## config.mk

```make
export PLATFORM = ihp-sg13g2
export DESIGN_NAME = tl_ul_uart
export DESIGN_NICKNAME = d
export VERILOG_FILES = /design/src/rtl/tl_ul_uart.sv
export SDC_FILE = /design/constraint.sdc
export NUM_CORES = 1
export LEC_CHECK = 0
export BUFFER_PORTS_ARGS = -buffer_cell sg13g2_buf_2
export CELL_PAD_IN_SITES_DETAIL_PLACEMENT = 1
export CELL_PAD_IN_SITES_GLOBAL_PLACEMENT = 2
export CORE_ASPECT_RATIO = 1.1
export CORE_UTILIZATION = 33
export CTS_CLUSTER_DIAMETER = 40
export DETAILED_ROUTE_END_ITERATION = 6
export HOLD_SLACK_MARGIN = 0.12
export PLACE_DENSITY_LB_ADDON = 0.3
export SYNTH_ARGS = -nofsm -noshare
export SYNTH_HDL_FRONTEND = slang
export SYNTH_SLANG_ARGS = --single-unit
```

## constraint.sdc

```tcl
create_clock -name clk -period 1.7 [get_ports clk]
set_input_delay 0.085 -clock clk [delete_from_list [all_inputs] [get_ports clk]]
set_output_delay 0.085 -clock clk [all_outputs]
set_load 0.005 [all_outputs]
```

## src/rtl/tl_ul_uart.sv

```systemverilog
// tl_ul_uart: TileLink-UL slave exposing an 8N1 UART (TX shifter, RX sampler, RX FIFO).
// Registers (address[3:2]): 0 TXDATA, 1 RXDATA, 2 STATUS, 3 CTRL.
// Optional feature macro: UART_IRQ_EN enables CTRL interrupt enables and the irq output.
module tl_ul_uart #(
  parameter int XLEN        = 32,
  parameter int SID_WIDTH   = 8,
  parameter int CLK_FREQ_HZ = 27000000,
  parameter int BAUD_RATE   = 115200,
  parameter int RX_DEPTH    = 4
) (
  input  logic                 clk,
  input  logic                 reset,
  input  logic                 tl_a_valid,
  output logic                 tl_a_ready,
  input  logic [2:0]           tl_a_opcode,
  input  logic [2:0]           tl_a_param,
  input  logic [2:0]           tl_a_size,
  input  logic [SID_WIDTH-1:0] tl_a_source,
  input  logic [XLEN-1:0]      tl_a_address,
  input  logic [XLEN/8-1:0]    tl_a_mask,
  input  logic [XLEN-1:0]      tl_a_data,
  output logic                 tl_d_valid,
  input  logic                 tl_d_ready,
  output logic [2:0]           tl_d_opcode,
  output logic [1:0]           tl_d_param,
  output logic [2:0]           tl_d_size,
  output logic [SID_WIDTH-1:0] tl_d_source,
  output logic [XLEN-1:0]      tl_d_data,
  output logic                 tl_d_corrupt,
  output logic                 tl_d_denied,
  input  logic                 uart_rx,
  output logic                 uart_tx,
  output logic                 irq
);
  localparam int DIV = CLK_FREQ_HZ / BAUD_RATE;
  localparam int CW  = $clog2(DIV);
  localparam int AW  = (RX_DEPTH > 1) ? $clog2(RX_DEPTH) : 1;

  typedef enum logic [1:0] {ST_IDLE, ST_START, ST_DATA, ST_STOP} uart_state_t;

  // cross-block control strobes
  logic       tx_load, tx_busy, rx_pop, rx_push, rx_ferr, clr_ovr, clr_ferr, ctrl_we;
  logic       rx_nonempty, rx_full, fifo_wr;
  logic [1:0] ctrl_rd;

  // ---------------- TX ----------------
  uart_state_t   tx_state_q, tx_state_d;
  logic [CW-1:0] tx_cnt_q, tx_cnt_d;
  logic [2:0]    tx_bit_q, tx_bit_d;
  logic [7:0]    tx_shift_q, tx_shift_d;

  assign tx_busy = (tx_state_q != ST_IDLE);
  // Line level decoded from state so an async reset returns the wire high at once.
  assign uart_tx = (tx_state_q == ST_START) ? 1'b0 :
                   (tx_state_q == ST_DATA)  ? tx_shift_q[0] : 1'b1;

  // TX next state: each phase lasts DIV cycles, data shifted out LSB first
  always_comb begin
    tx_state_d = tx_state_q;
    tx_cnt_d   = tx_cnt_q;
    tx_bit_d   = tx_bit_q;
    tx_shift_d = tx_shift_q;
    if (tx_state_q == ST_IDLE) begin
      if (tx_load) begin
        tx_state_d = ST_START;
        tx_cnt_d   = '0;
        tx_shift_d = tl_a_data[7:0];
      end
    end else if (tx_cnt_q == CW'(DIV - 1)) begin
      tx_cnt_d = '0;
      if (tx_state_q == ST_START) begin
        tx_state_d = ST_DATA;
        tx_bit_d   = '0;
      end else if (tx_state_q == ST_DATA) begin
        tx_shift_d = {1'b0, tx_shift_q[7:1]};
        tx_bit_d   = tx_bit_q + 3'd1;
        if (tx_bit_q == 3'd7) tx_state_d = ST_STOP;
      end else begin
        tx_state_d = ST_IDLE;
      end
    end else begin
      tx_cnt_d = tx_cnt_q + CW'(1);
    end
  end

  // ---------------- RX ----------------
  uart_state_t   rx_state_q, rx_state_d;
  logic [CW-1:0] rx_cnt_q, rx_cnt_d;
  logic [2:0]    rx_bit_q, rx_bit_d;
  logic [7:0]    rx_shift_q, rx_shift_d;
  logic          rx_sync1_q, rx_sync2_q, rx_prev_q;

  // RX next state: start edge, mid-start check, then mid-bit samples every DIV cycles
  always_comb begin
    rx_state_d = rx_state_q;
    rx_cnt_d   = rx_cnt_q + CW'(1);
    rx_bit_d   = rx_bit_q;
    rx_shift_d = rx_shift_q;
    rx_push    = 1'b0;
    rx_ferr    = 1'b0;
    case (rx_state_q)
      ST_IDLE: begin
        rx_cnt_d = '0;
        if (rx_prev_q && !rx_sync2_q) rx_state_d = ST_START;
      end
      ST_START: begin
        if (rx_cnt_q == CW'(DIV / 2 - 1)) begin
          rx_cnt_d   = '0;
          rx_bit_d   = '0;
          rx_state_d = rx_sync2_q ? ST_IDLE : ST_DATA;  // high at mid-start: glitch
        end
      end
      ST_DATA: begin
        if (rx_cnt_q == CW'(DIV - 1)) begin
          rx_cnt_d   = '0;
          rx_shift_d = {rx_sync2_q, rx_shift_q[7:1]};
          rx_bit_d   = rx_bit_q + 3'd1;
          if (rx_bit_q == 3'd7) rx_state_d = ST_STOP;
        end
      end
      default: begin
        if (rx_cnt_q == CW'(DIV - 1)) begin
          rx_cnt_d   = '0;
          rx_state_d = ST_IDLE;
          rx_push    = rx_sync2_q;
          rx_ferr    = !rx_sync2_q;
        end
      end
    endcase
  end

  // ---------------- RX FIFO and sticky status ----------------
  logic [7:0]    fifo_mem [RX_DEPTH];
  logic [AW-1:0] wr_ptr_q, wr_ptr_d, rd_ptr_q, rd_ptr_d;
  logic [AW:0]   count_q, count_d;
  logic          overrun_q, overrun_d, ferr_q, ferr_d;

  assign rx_nonempty = (count_q != '0);
  assign rx_full     = (count_q == (AW + 1)'(RX_DEPTH));
  assign fifo_wr     = rx_push && !rx_full;

  // FIFO pointers/count; a full FIFO drops the new byte and flags overrun
  always_comb begin
    wr_ptr_d  = wr_ptr_q;
    rd_ptr_d  = rd_ptr_q;
    count_d   = count_q;
    overrun_d = overrun_q && !clr_ovr;
    ferr_d    = ferr_q && !clr_ferr;
    if (fifo_wr) wr_ptr_d = wr_ptr_q + AW'(1);
    if (rx_pop)  rd_ptr_d = rd_ptr_q + AW'(1);
    if (fifo_wr && !rx_pop)      count_d = count_q + (AW + 1)'(1);
    else if (!fifo_wr && rx_pop) count_d = count_q - (AW + 1)'(1);
    if (rx_push && rx_full) overrun_d = 1'b1;
    if (rx_ferr)            ferr_d    = 1'b1;
  end

  // FIFO storage write port (contents need no reset)
  always_ff @(posedge clk) begin
    if (fifo_wr) fifo_mem[wr_ptr_q] <= rx_shift_q;
  end

  // ---------------- TileLink response ----------------
  logic                 d_valid_q, d_valid_d, d_denied_q, d_denied_d;
  logic [2:0]           d_opcode_q, d_opcode_d, d_size_q, d_size_d;
  logic [SID_WIDTH-1:0] d_source_q, d_source_d;
  logic [XLEN-1:0]      d_data_q, d_data_d;
  logic                 a_fire;

  assign a_fire = tl_a_valid && tl_a_ready;

  // Decode accepted request, generate side-effect strobes and the registered response
  always_comb begin
    d_valid_d  = d_valid_q;
    d_denied_d = d_denied_q;
    d_opcode_d = d_opcode_q;
    d_size_d   = d_size_q;
    d_source_d = d_source_q;
    d_data_d   = d_data_q;
    tx_load    = 1'b0;
    rx_pop     = 1'b0;
    clr_ovr    = 1'b0;
    clr_ferr   = 1'b0;
    ctrl_we    = 1'b0;
    if (d_valid_q && tl_d_ready) d_valid_d = 1'b0;
    if (a_fire) begin
      d_valid_d  = 1'b1;
      d_size_d   = tl_a_size;
      d_source_d = tl_a_source;
      d_data_d   = '0;
      d_denied_d = 1'b0;
      d_opcode_d = 3'd0;
      case (tl_a_opcode)
        3'd4: begin
          d_opcode_d = 3'd1;
          case (tl_a_address[3:2])
            2'd0: d_data_d[0] = tx_busy;
            2'd1: begin
              if (rx_nonempty) begin
                d_data_d[7:0] = fifo_mem[rd_ptr_q];
                rx_pop        = 1'b1;
              end else begin
                d_data_d[31] = 1'b1;
              end
            end
            2'd2: d_data_d[4:0] = {ferr_q, overrun_q, rx_full, rx_nonempty, tx_busy};
            default: d_data_d[1:0] = ctrl_rd;
          endcase
        end
        3'd0, 3'd1: begin
          if (tl_a_mask[0]) begin
            case (tl_a_address[3:2])
              2'd0: begin
                if (tx_busy) d_denied_d = 1'b1;
                else         tx_load    = 1'b1;
              end
              2'd2: begin
                clr_ovr  = tl_a_data[3];
                clr_ferr = tl_a_data[4];
              end
              2'd3:    ctrl_we = 1'b1;
              default: ;
            endcase
          end
        end
        default: d_denied_d = 1'b1;
      endcase
    end
  end

  // All state registers; async reset aborts any frame in flight
  always_ff @(posedge clk or posedge reset) begin
    if (reset) begin
      tx_state_q <= ST_IDLE;  tx_cnt_q <= '0;  tx_bit_q <= '0;  tx_shift_q <= '0;
      rx_state_q <= ST_IDLE;  rx_cnt_q <= '0;  rx_bit_q <= '0;  rx_shift_q <= '0;
      rx_sync1_q <= 1'b1;     rx_sync2_q <= 1'b1;  rx_prev_q <= 1'b1;
      wr_ptr_q   <= '0;       rd_ptr_q <= '0;  count_q <= '0;
      overrun_q  <= 1'b0;     ferr_q <= 1'b0;
      d_valid_q  <= 1'b0;     d_denied_q <= 1'b0;  d_opcode_q <= '0;
      d_size_q   <= '0;       d_source_q <= '0;    d_data_q <= '0;
    end else begin
      tx_state_q <= tx_state_d;  tx_cnt_q <= tx_cnt_d;  tx_bit_q <= tx_bit_d;  tx_shift_q <= tx_shift_d;
      rx_state_q <= rx_state_d;  rx_cnt_q <= rx_cnt_d;  rx_bit_q <= rx_bit_d;  rx_shift_q <= rx_shift_d;
      rx_sync1_q <= uart_rx;     rx_sync2_q <= rx_sync1_q;  rx_prev_q <= rx_sync2_q;
      wr_ptr_q   <= wr_ptr_d;    rd_ptr_q <= rd_ptr_d;  count_q <= count_d;
      overrun_q  <= overrun_d;   ferr_q <= ferr_d;
      d_valid_q  <= d_valid_d;   d_denied_q <= d_denied_d;  d_opcode_q <= d_opcode_d;
      d_size_q   <= d_size_d;    d_source_q <= d_source_d;  d_data_q <= d_data_d;
    end
  end

  assign tl_a_ready   = !d_valid_q;
  assign tl_d_valid   = d_valid_q;
  assign tl_d_opcode  = d_opcode_q;
  assign tl_d_param   = 2'b00;
  assign tl_d_size    = d_size_q;
  assign tl_d_source  = d_source_q;
  assign tl_d_data    = d_data_q;
  assign tl_d_corrupt = 1'b0;
  assign tl_d_denied  = d_denied_q;

`ifdef UART_IRQ_EN
  logic rx_ie_q, rx_ie_d, tx_ie_q, tx_ie_d, irq_q, irq_d;

  // Interrupt enables and registered level interrupt
  always_comb begin
    rx_ie_d = rx_ie_q;
    tx_ie_d = tx_ie_q;
    if (ctrl_we) begin
      rx_ie_d = tl_a_data[0];
      tx_ie_d = tl_a_data[1];
    end
    irq_d = (rx_ie_q && rx_nonempty) || (tx_ie_q && !tx_busy);
  end

  // Interrupt state registers
  always_ff @(posedge clk or posedge reset) begin
    if (reset) begin
      rx_ie_q <= 1'b0;
      tx_ie_q <= 1'b0;
      irq_q   <= 1'b0;
    end else begin
      rx_ie_q <= rx_ie_d;
      tx_ie_q <= tx_ie_d;
      irq_q   <= irq_d;
    end
  end

  assign ctrl_rd = {tx_ie_q, rx_ie_q};
  assign irq     = irq_q;
`else
  logic unused_ctrl;
  assign ctrl_rd     = 2'b00;
  assign irq         = 1'b0;
  assign unused_ctrl = ctrl_we;
`endif

  // Request fields this slave never looks at
  logic unused_bits;
  assign unused_bits = ^{tl_a_param, tl_a_address[XLEN-1:4], tl_a_address[1:0],
                         tl_a_mask[XLEN/8-1:1], tl_a_data[XLEN-1:8]};
endmodule

```

Word level (Yosys, flattened, before mapping)
Memories as Yosys holds them, arrays and structs flattened.
Cells that the tools add are included.
Operators by class
  multipliers: 0
  add/subtract/negate cells: 8
  eq/ne operators: 21
  div/mod/pow operators: 0
  reductions and logical operators: 38
  order comparisons: 0
  bitwise logic cells: 1
  mux-type cells: 74
  shift-type cells: 0
Operators by type and width (number)
  2-to-1 mux 8 bit: 12
  2-to-1 mux 1 bit: 36
  2-to-1 mux 2 bit: 12
  2-to-1 mux 3 bit: 7
  adder 8 x 1 -> 8 bit, second input constant: 2
  == test 8 bit, second input constant: 2
  case mux 8 bit (2 select lines): 1
  nonzero test 2 bit: 7
  == test 3 bit, second input constant: 4
  inequality test 2 bit, second input constant: 6
  case mux 3 bit (2 select lines): 2
  adder 3 x 1 -> 3 bit, second input constant: 3
  logical AND 1 bit: 9
  AND reduction 3 bit: 3
  == test 8 x 7 -> 1 bit, second input constant: 1
  logical NOT 1 bit: 7
  == test 2 x 1 -> 1 bit, second input constant: 3
  == test 2 bit, second input constant: 3
  logical NOT 2 bit: 3
  case mux 1 bit (2 select lines): 3
  case mux 2 bit (3 select lines): 1
  nonzero test 3 bit: 2
  AND reduction 5 bit: 1
  adder 2 x 1 -> 2 bit, second input constant: 2
  9 further kinds: 10
Storage, ports and cells
  word-level logic and storage cells: 165
  memories: 1
  register bits after elaboration: 79
  output and inout bits: 54
  input bits: 90
  ROM bits: 0
  latch bits: 0
  bits in writable memories: 32
Memory list
  fifo_mem: words 4, width 8, rd ports 1, clocked after memory_dff 0, wr ports 1, line 133  | logic [7:0] fifo_mem [RX_DEPTH];

Logic depth before layout (Yosys ltp)
Gate-level depths: netlist of the first run.
  depth in word-level cells: 8
  gate-level depth with buffers: 8

Least setup slack after synthesis of the first run
No wires, ideal clock.
  kind: reg2reg
  start: register rx_cnt_q[1]
  end: memory fifo_mem[0][7]
  path slack: 0.494 ns
  stages on the path, launching flop included: 8
  clock period less this slack: 1.206 ns
  required time: 1.578 ns
  arrival: 1.084 ns
  cells stage by stage: dfrbpq_1 -> nand3b_1 -> nor4_2 -> buf_8 -> nand2_1 -> nor3_1 -> buf_2 -> mux2_1
Between the ends
  cells in the longest elaborated chain, start to end: 6
Ends and longest elaborated chain
  from (decl): line 88  | logic [CW-1:0] rx_cnt_q, rx_cnt_d;
  from (signal assigned): line 242  | rx_state_q <= rx_state_d; rx_cnt_q <= rx_cnt_d; rx_bit_q <= rx_bit_d; rx_shift_q <= rx_shift_d;
  == test 8 bit: line 122  | if (rx_cnt_q == CW'(DIV - 1)) begin
  2-to-1 mux 1 bit: line 122
  2-to-1 mux 1 bit: line 101  | case (rx_state_q)
  logical AND 1 bit: line 140  | assign fifo_wr = rx_push && !rx_full;
  2-to-1 mux 1 bit: line 159  | if (fifo_wr) fifo_mem[wr_ptr_q] <= rx_shift_q;
  2-to-1 mux 1 bit (implied by the code): line 159
  to (decl): line 133
No other way between the ends.

Worst setup path in the final report of the first run
  start: register rx_cnt_q[1]
  end: memory fifo_mem[2][6]
The elaborated chain is that of the path after synthesis.

==> results of run 1 <==
-- worst max-delay path: stages, from the launching register on --
cell and delay [ns]:
dfrbpq_1 0.22, nand3b_1 0.23, nor4_2 0.30, and2_2 0.21, nand3_1 0.09, buf_2 0.17, mux2_1 0.17
-- power breakdown --
group          internal (mW)  switching (mW)  total, mW
sequential              3.85           0.178       4.03
clock                   1.41           0.731       2.15
combinational          0.461           0.370      0.831
-- flip-flops by register name, indices dropped and copies added, names as in the netlist, 8 cells and up --
signal / flops
rx_shift_q: 8
tl_d_source: 8
tx_shift_q: 8
tx_cnt_q: 8
rx_cnt_q: 8
fifo_mem: 32
tl_d_data: 9
-- worst max path at each step --
stage                 from        endpoint  slack (ns)  cells after the start
6_report       rx_cnt_q[1]  fifo_mem[2][6]        0.19                      6
5_1_grt        rx_cnt_q[1]  fifo_mem[3][2]        0.03                      6
4_1_cts        rx_cnt_q[1]  fifo_mem[2][6]        0.15                      6
3_3_place_gp   rx_cnt_q[1]  fifo_mem[3][0]        0.21                      6
2_1_floorplan        reset      count_q[0]        0.07                      1
3_5_place_dp   rx_cnt_q[1]  fifo_mem[2][6]        0.17                      6
-- cell usage in the layout, fill, tap and decap left out, drive strengths merged, types with 4 or more instances in the layout --
cell type    instances
xnor2               10
xor2                 4
nand2               35
mux4                 8
a22oi               10
nand2b               9
inv                 26
nor4                 5
nand4                6
or2                  5
tiehi               32
nand3               19
nor2                22
dfrbpq             109
and2                 9
buf                108
dlygate4sd3         27
nor2b                7
a21oi               14
o21ai               34
tielo               29
nor3                 6
mux2                65
-- cell type report --
type	count	area (µm²)	area share
repair buffers	118	1220	0.107
multi-input cells	283	3500	0.307
flip-flops and latches	109	5340	0.469
clock inverters	3	16.3	0.00143
clock buffers	17	749	0.0658
inverters	23	125	0.0110
tie cells	61	443	0.0389
-- cells by family (layout without fill, tap and decap cells) --
| logic type | count (synthesis) | count (layout) | share of synthesized area |
|---|---|---|---|
| AO/OA/AOI/OAI | 63 | 63 | 0.0647 |
| XOR/XNOR | 14 | 14 | 0.0215 |
| buffers and inverters | 79 | 161 | 0.0626 |
| flip-flops | 109 | 109 | 0.565 |
| multiplexers | 73 | 73 | 0.157 |
| other | 2 | 61 | 0.00154 |
| AND/OR/NAND/NOR | 133 | 133 | 0.127 |
-- repair_timing --
action,4_1_cts,5_1_grt
setup endpoints to repair,0,0
gates resized for setup,0,0
endpoints found under the hold margin,29,0
hold buffers,27,0
-- per-layer routing --
| layer | track usage | vias to the layer above |
|---|---|---|
| Metal1 | - | 1929 |
| Metal2 | 0.152 | 1697 |
| Metal3 | 0.0928 | 18 |
| Metal4 | 0.00225 | 0 |
| Metal5 | 0 | - |
-- metrics by stage --
| stage | instances | hold slack, ns |
|---|---|---|
| 2_1_floorplan | 532 | 0.136 |
| 3_3_place_gp | 567 | 0.184 |
| 3_5_place_dp | 567 | 0.185 |
| 4_1_cts | 614 | 0.173 |
| 5_1_grt | 614 | 0.178 |
| 6_report | 614 | 0.179 |
==> run summary, run 1 <==
Status - finished with violations
Failing checks - max-fanout violations
Unique cell type count in the Yosys netlist - 34
Core Rows - 46
Diodes inserted - 0
CP arrival - 1.69 ns
Worst-Skew Late Latency - 0.30 ns
Initial DRC Count - 135
Largest net degree at the start of global routing - 17
Total power - 7.00 mW
First-pass GRT wire length - 28.6 mm
Root Buffer - buf_8
Synth Warn # - 1
TritonCTS clock tree - done
Maximum VDD drop - 9620 µV
DP Area - 10,200 µm²
Most frequent cells after synthesis - 109 x dfrbpq_1, 65 x mux2_1, 43 x buf_1
Hold path depth - 5
Post-Syn Instances - 473
Pre-Repair DR Iteration Count - 4
Max Cap Viol - 0
Crit path setup slack, layout - 0.185 ns
Initial antenna violation count - 0
Most common cell in the synthesized netlist - dfrbpq_1
Post-DP HPWL - 13.4 mm
Routed wire per std cell - 29.0 µm
RSZ-0062 raised after global routing - no
Tapcells - 0
Clock sinks - 109
Max Clk Rate - 0.660 GHz
Worst reg2reg path endpoint - fifo_mem[2][6]
Top_reg_cell synth - dfrbpq_1
CP endpoint kind - register
Startpoint types - register
Metal4 wire len - 204 µm
Die W - 196 µm
Post-synth top area share - 0.565
Synth Register Bits - 109
Leak - 1060 nW
Post-route clock period utilization - 0.891
Reg clk slew, reported paths - 0.03 ns
WHS Endpoint - tl_d_data[31]
Drc violations - 0
Tot GR Track Use - 0.0599
Layout Nets - 703
Metal3 WL post-DR - 7.69 mm
Share of cells above drive strength 1 - 0.132
Mapped cell area - 9450 µm²
WS Path Type - reg -> reg
CP max FO - 8
Setup Fix Bufs, Post-CTS - 0
CTS Buf Count - 17
Final setup TNS - 0 ns
Wire length on Metal2 - 9.93 mm
Global route total overflow - 0
Min-Delay Path Class - in -> reg
IO Pins - 144
Ranking of synthesized cells by area - dfrbpq_1 57%, mux2_1 12%, buf_1 3.3%
Clk_skew - 0.00285 ns
Final Core Density - 0.408
Hold_sp - tl_a_opcode[0]
Number of global-route vias before repair - 4,118
Slew @ Worst Pin - 0.377 ns
Effective utilization at floorplan - 0.338
Pwr dens - 615 nW/µm²
Die H - 212 µm
Max-slew violation count - 0
Post-synthesis sequential area ratio - 0.565
Mean number of vias per cell - 5.93
Placer Congestion - 0.521
Hold Vio Cnt, Final - 0
Reg2Reg Depth - 6
H-tree depth - 4
Port buffer count - 54
Routed via count - 3,644
Fill cell count - 1,851
Core box area - 28,000 µm²
Mapped Avg Cell Area - 20.0 µm²
Total wire length - 17.8 mm
Reg-to-Reg Start - rx_cnt_q[1]
Max-fanout violation count - 1
Final setup viols - 0
Post-route minimum period - 1.51 ns
Worst EP required - 1.88 ns
Top layer in use - Metal4
R2r setup slk - 0.19 ns
Cell taking the most area after synthesis - dfrbpq_1
Antenna-violating nets left - 0
Worst slack, placed - 0.170 ns
Final instance area - 11,400 µm²
CTS Buffer Depth - 2
Die area - 41,700 µm²
Area Growth Syn to Fin - 20.6%
Rel. slew slack - 0.850
Power figures use the tool's default switching activity.
==> run 2: changes to the inputs <==
CORE_UTILIZATION = 34   (was 33)
CTS_BUF_LIST = sg13g2_buf_8   (was not set)
CTS_CLUSTER_SIZE = 5   (was not set)
==> run summary, run 2 (same netlist as run 1, synthesis figures left out) <==
Clk_skew - 0.00294 ns
Tapcells - 0
Tot GR Track Use - 0.0589
Final Core Density - 0.407
Hold path depth - 4
Most common cell after layout, fill and taps aside - dfrbpq_1
DP Area - 10,200 µm²
Largest delay share family, worst path - simple AND/OR/NAND/NOR gates
Status - finished with violations
Antenna-violating nets left - 0
Maximum VDD drop - 6090 µV
Slowest stage delay, CP - 0.30 ns
Reg2Reg Depth - 6
Drc violations - 0
Pwr dens - 564 nW/µm²
Max-fanout violation count - 1
Setup Fix Bufs, Post-CTS - 0
CP arrival - 1.63 ns
Initial DRC Count - 159
Final setup TNS - 0 ns
Max Cap Viol - 0
Pre-Repair DR Iteration Count - 4
Die W - 194 µm
Hold Vio Cnt, Final - 0
Total wire length - 17.6 mm
Post-route clock period utilization - 0.894
WHS Endpoint - tl_d_data[0]
Number of global-route vias before repair - 4,045
CTS Buf Count - 17
Worst EP required - 1.82 ns
Failing checks - max-fanout violations
Worst path bufs/invs - 1
CP max FO - 8
Worst-Skew Late Latency - 0.24 ns
Min-Delay Path Class - in -> reg
Post-route minimum period - 1.52 ns
Root Buffer - buf_8
CP endpoint kind - register
Post-CTS sizing - 0
Global route total overflow - 0
WS Path Type - reg -> reg
Leak - 1010 nW
CP cell instances - nand3b_1 > nor4_2 > and2_2 > nand3_1 > buf_2 > mux2_1
Die area - 40,700 µm²
Slew @ Worst Pin - 0.379 ns
Initial antenna violation count - 0
H-tree depth - 4
Rel. slew slack - 0.849
Wire length on Metal2 - 9.50 mm
Effective utilization at floorplan - 0.351
Clock sinks - 109
Diodes inserted - 0
Share of cells above drive strength 1 - 0.131
Area Growth Syn to Fin - 16.2%
Comb pwr share - 0.132
Crit path max-delay cell type - nor4_2
R2r setup slk - 0.18 ns
Clk pwr share - 0.215
Final setup viols - 0
Port buffer count - 54
Commonest non-fill, non-tap cells in the layout - 109 x dfrbpq_1, 65 x mux2_1, 56 x buf_2
Flop pwr share - 0.653
TritonCTS clock tree - done
Final Non-Filler Cells - 612
Largest net degree at the start of global routing - 17
First-pass GRT wire length - 27.3 mm
Metal3 WL post-DR - 8.00 mm
Post-DP HPWL - 13.1 mm
Switching Power - 1.14 mW
RSZ-0062 raised after global routing - no
Metal4 wire len - 92 µm
Layout Nets - 701
Largest register FFs - 32
Max-slew violation count - 0
Routed wire per std cell - 28.7 µm
Die H - 210 µm
Placer Congestion - 0.492
Startpoint types - register
Switch share - 0.184
Placed insts - 572
Reg clk slew, reported paths - 0.03 ns
IO Pins - 144
Worst reg2reg path endpoint - fifo_mem[3][7]
Register with the most flip-flops - fifo_mem
Routed via count - 3,619
Max Clk Rate - 0.658 GHz
Mean number of vias per cell - 5.91
Internal power - 5.04 mW
CTS Buffer Depth - 2
Final instance area - 11,000 µm²
Hold_sp - tl_a_address[2]
Core box area - 26,900 µm²
Reg-to-Reg Start - rx_cnt_q[1]
Core Rows - 45
==> run 2: cell count changes in the layout (fill, tap and decap cells not counted) <==
| cell | previous run | this run |
|---|---|---|
| buf_1 | 31 | 37 |
| buf_16 | 16 | 0 |
| buf_2 | 58 | 56 |
| buf_4 | 2 | 3 |
| buf_8 | 1 | 17 |
| dlygate4sd3_1 | 27 | 20 |
==> run 2: power by group through the flow <==
stage | combinational, mW | clock, mW | sequential (mW)
6_report | 0.816 | 1.33 | 4.04
3_3_place_gp | 0.770 | 0 | 4.07
2_1_floorplan | 0.645 | 0 | 3.98
4_1_cts | 0.811 | 1.37 | 4.04
5_1_grt | 0.901 | 1.47 | 4.07
3_5_place_dp | 0.778 | 0 | 4.07
==> run 2: per-stage QoR <==
step | power [mW] | setup WS (ns) | hold WS (ns)
final | 6.18 | 0.181 | 0.139
after global routing | 6.44 | 0.0247 | 0.128
after CTS | 6.22 | 0.157 | 0.121
after detailed placement | 4.85 | 0.163 | 0.186
after global placement | 4.84 | 0.183 | 0.186
after floorplan | 4.63 | 0.0693 | 0.136
==> run 2: layout make-up <==
cell class | instances | area, µm²
fillers | 1800 | 16000
flip-flops and latches | 109 | 5340
multi-input cells | 283 | 3500
repair buffers | 116 | 1150
tie cells | 61 | 443
clock buffers | 17 | 401
inverters | 23 | 125
clock inverters | 3 | 16.3
==> run 2: metal layers <==
metal | vias to the layer above | part of all wire | global-route usage
Metal3 | 15 | 0.45 | 0.0938
Metal1 | 1919 | - | -
Metal2 | 1685 | 0.54 | 0.146
Metal5 | - | 0 | 0
Metal4 | 0 | 0.0052 | 0
==> run 2: timing repair <==
action                                  in CTS  in global routing
endpoints found under the setup margin       0                  0
hold buffers                                20                  0
endpoints found under the hold margin       20                  0
==> run 2: how the worst max path moves through the flow <==
| stage | startpoint | to | slack [ns] | cells after the start |
|---|---|---|---|---|
| floorplan | reset | count_q[0] | 0.07 | 1 |
| global placement | rx_cnt_q[1] | fifo_mem[3][0] | 0.18 | 6 |
| detailed placement | rx_cnt_q[1] | fifo_mem[3][7] | 0.16 | 6 |
| CTS | rx_cnt_q[1] | fifo_mem[3][7] | 0.16 | 6 |
| global route | rx_cnt_q[1] | fifo_mem[3][7] | 0.02 | 6 |
| finish | rx_cnt_q[1] | fifo_mem[3][7] | 0.18 | 6 |
==> run 2: worst register-to-register path, stage by stage (launching register included) <==
cell      delay (ns)
dfrbpq_1        0.22
nand3b_1        0.22
nor4_2          0.31
and2_2          0.21
nand3_1         0.10
buf_2           0.18
mux2_1          0.17
==> run 3: changes to the inputs <==
BUFFER_PORTS_ARGS = not set   (was -buffer_cell sg13g2_buf_2)
CORE_UTILIZATION = 39   (was 34)
DONT_BUFFER_PORTS = 1   (was not set)
==> run summary, run 3 (same netlist as run 1, synthesis figures left out) <==
Metal4 wire len - 66 µm
Max Cap Viol - 0
Reg area - 5340 µm²
Effective utilization at floorplan - 0.402
Root Buffer - buf_8
Post-route minimum period - 1.47 ns
Register with the most flip-flops - fifo_mem
Core box area - 23,500 µm²
TritonCTS clock tree - done
Final setup viols - 0
Failing checks - max-fanout violations
Area Growth Syn to Fin - 11.3%
Clock sinks - 109
Reg-to-Reg Start - tx_state_q[1]
Metal3 WL post-DR - 7.68 mm
Hold_sp - tl_a_opcode[1]
Tot GR Track Use - 0.0637
Antenna-violating nets left - 0
RSZ-0062 raised after global routing - no
Diodes inserted - 0
Share of cells above drive strength 1 - 0.0558
H-tree depth - 4
Worst slack, placed - 0.251 ns
CP max FO - 8
CTS Buffer Depth - 2
Worst-Skew Late Latency - 0.23 ns
Initial DRC Count - 156
Multi-input logic area - 3500 µm²
Status - finished with violations
Tapcells - 0
Hold path depth - 4
Worst reg2reg path endpoint - tl_d_denied
Die area - 36,400 µm²
Initial antenna violation count - 0
Mean number of vias per cell - 6.14
CP endpoint kind - register
Hold Vio Cnt, Final - 0
Max-slew violation count - 0
First-pass GRT wire length - 26.3 mm
Global route total overflow - 0
Maximum VDD drop - 6150 µV
R2r setup slk - 0.23 ns
Port buffer count - 0
Min-Delay Path Class - in -> reg
Reg clk slew, reported paths - 0.03 ns
Post-route clock period utilization - 0.866
Most common cell after layout, fill and taps aside - dfrbpq_1
Rel. slew slack - 0.860
Routed wire per std cell - 30.6 µm
CTS Buf Count - 17
Largest net degree at the start of global routing - 17
Crit path setup slack, layout - 0.228 ns
Max-fanout violation count - 1
IO Pins - 144
Max Clk Rate - 0.679 GHz
Layout Nets - 645
WS Path Type - reg -> reg
Pwr dens - 582 nW/µm²
Setup Fix Bufs, Post-CTS - 0
Core Rows - 42
Clk_skew - 0.00407 ns
Reg2Reg Depth - 6
Final setup TNS - 0 ns
Fill cell count - 1,501
Wire length on Metal2 - 9.25 mm
Worst EP required - 1.80 ns
CP arrival - 1.57 ns
Startpoint types - register
Largest register FFs - 32
Commonest non-fill, non-tap cells in the layout - 109 x dfrbpq_1, 65 x mux2_1, 35 x nand2_1
Slew @ Worst Pin - 0.351 ns
Drc violations - 0
Leak - 826 nW
Number of global-route vias before repair - 3,757
Die W - 183 µm
Placer Congestion - 0.472
Routed via count - 3,413
WHS Endpoint - tx_state_q[0]
Die H - 198 µm
Pre-Repair DR Iteration Count - 4
Total wire length - 17.0 mm
Post-DP HPWL - 12.5 mm
==> run 3: report_power, final <==
| group | total (mW) | switching (mW) | internal (mW) |
|---|---|---|---|
| Clock | 1.35 | 0.611 | 0.735 |
| Combinational | 0.739 | 0.333 | 0.406 |
| Sequential | 4.04 | 0.191 | 3.85 |
==> run 3: layer usage <==
layer   global-route usage  up-vias  part of all wire
Metal5                   0        -                 0
Metal4                   0        0            0.0039
Metal2               0.156     1597              0.54
Metal3               0.104       19              0.45
Metal1                   -     1797                 -
==> run 3: repair_timing <==
action / in CTS / in global routing
endpoints found under the hold margin: 28 / 0
hold buffers: 26 / 0
gates resized for setup: 0 / 0
==> run 3: how the worst max path moves through the flow <==
| stage | end | startpoint | slack, ns |
|---|---|---|---|
| floorplan | count_q[0] | reset | 0.07 |
| global placement | rx_shift_q[0] | rx_cnt_q[1] | 0.28 |
| detailed placement | fifo_mem[1][6] | rx_cnt_q[1] | 0.25 |
| CTS | fifo_mem[1][6] | rx_cnt_q[1] | 0.24 |
| global route | tl_d_denied | tx_state_q[1] | 0.11 |
| finish | tl_d_denied | tx_state_q[1] | 0.23 |
==> run 3: stage by stage <==
stage	power (mW)	utilization	instance area, µm²	hold WS [ns]	std cells
floorplan	4.63	-	9870	0.136	532
CTS	6.16	0.448	10500	0.130	556
detailed placement	4.77	0.412	9670	0.142	510
global route	6.36	0.448	10500	0.143	556
finish	6.12	0.448	10500	0.138	556
global placement	4.75	0.412	9670	0.143	510
==> run 3: worst max-delay path: stages (launching register included) <==
cell and delay, ns:
dfrbpq_1 0.19, buf_1 0.16, or2_1 0.20, buf_1 0.19
a221oi_1 0.11, dlygate4sd3_1 0.40, o21ai_1 0.08
==> run 3: cell type report <==
type / count / share of cell area
clock buffers: 17 / 0.0381
clock inverters: 3 / 0.00155
inverters: 23 / 0.0119
multi-input cells: 283 / 0.333
flip-flops and latches: 109 / 0.508
tie cells: 61 / 0.0421
repair buffers: 60 / 0.0656
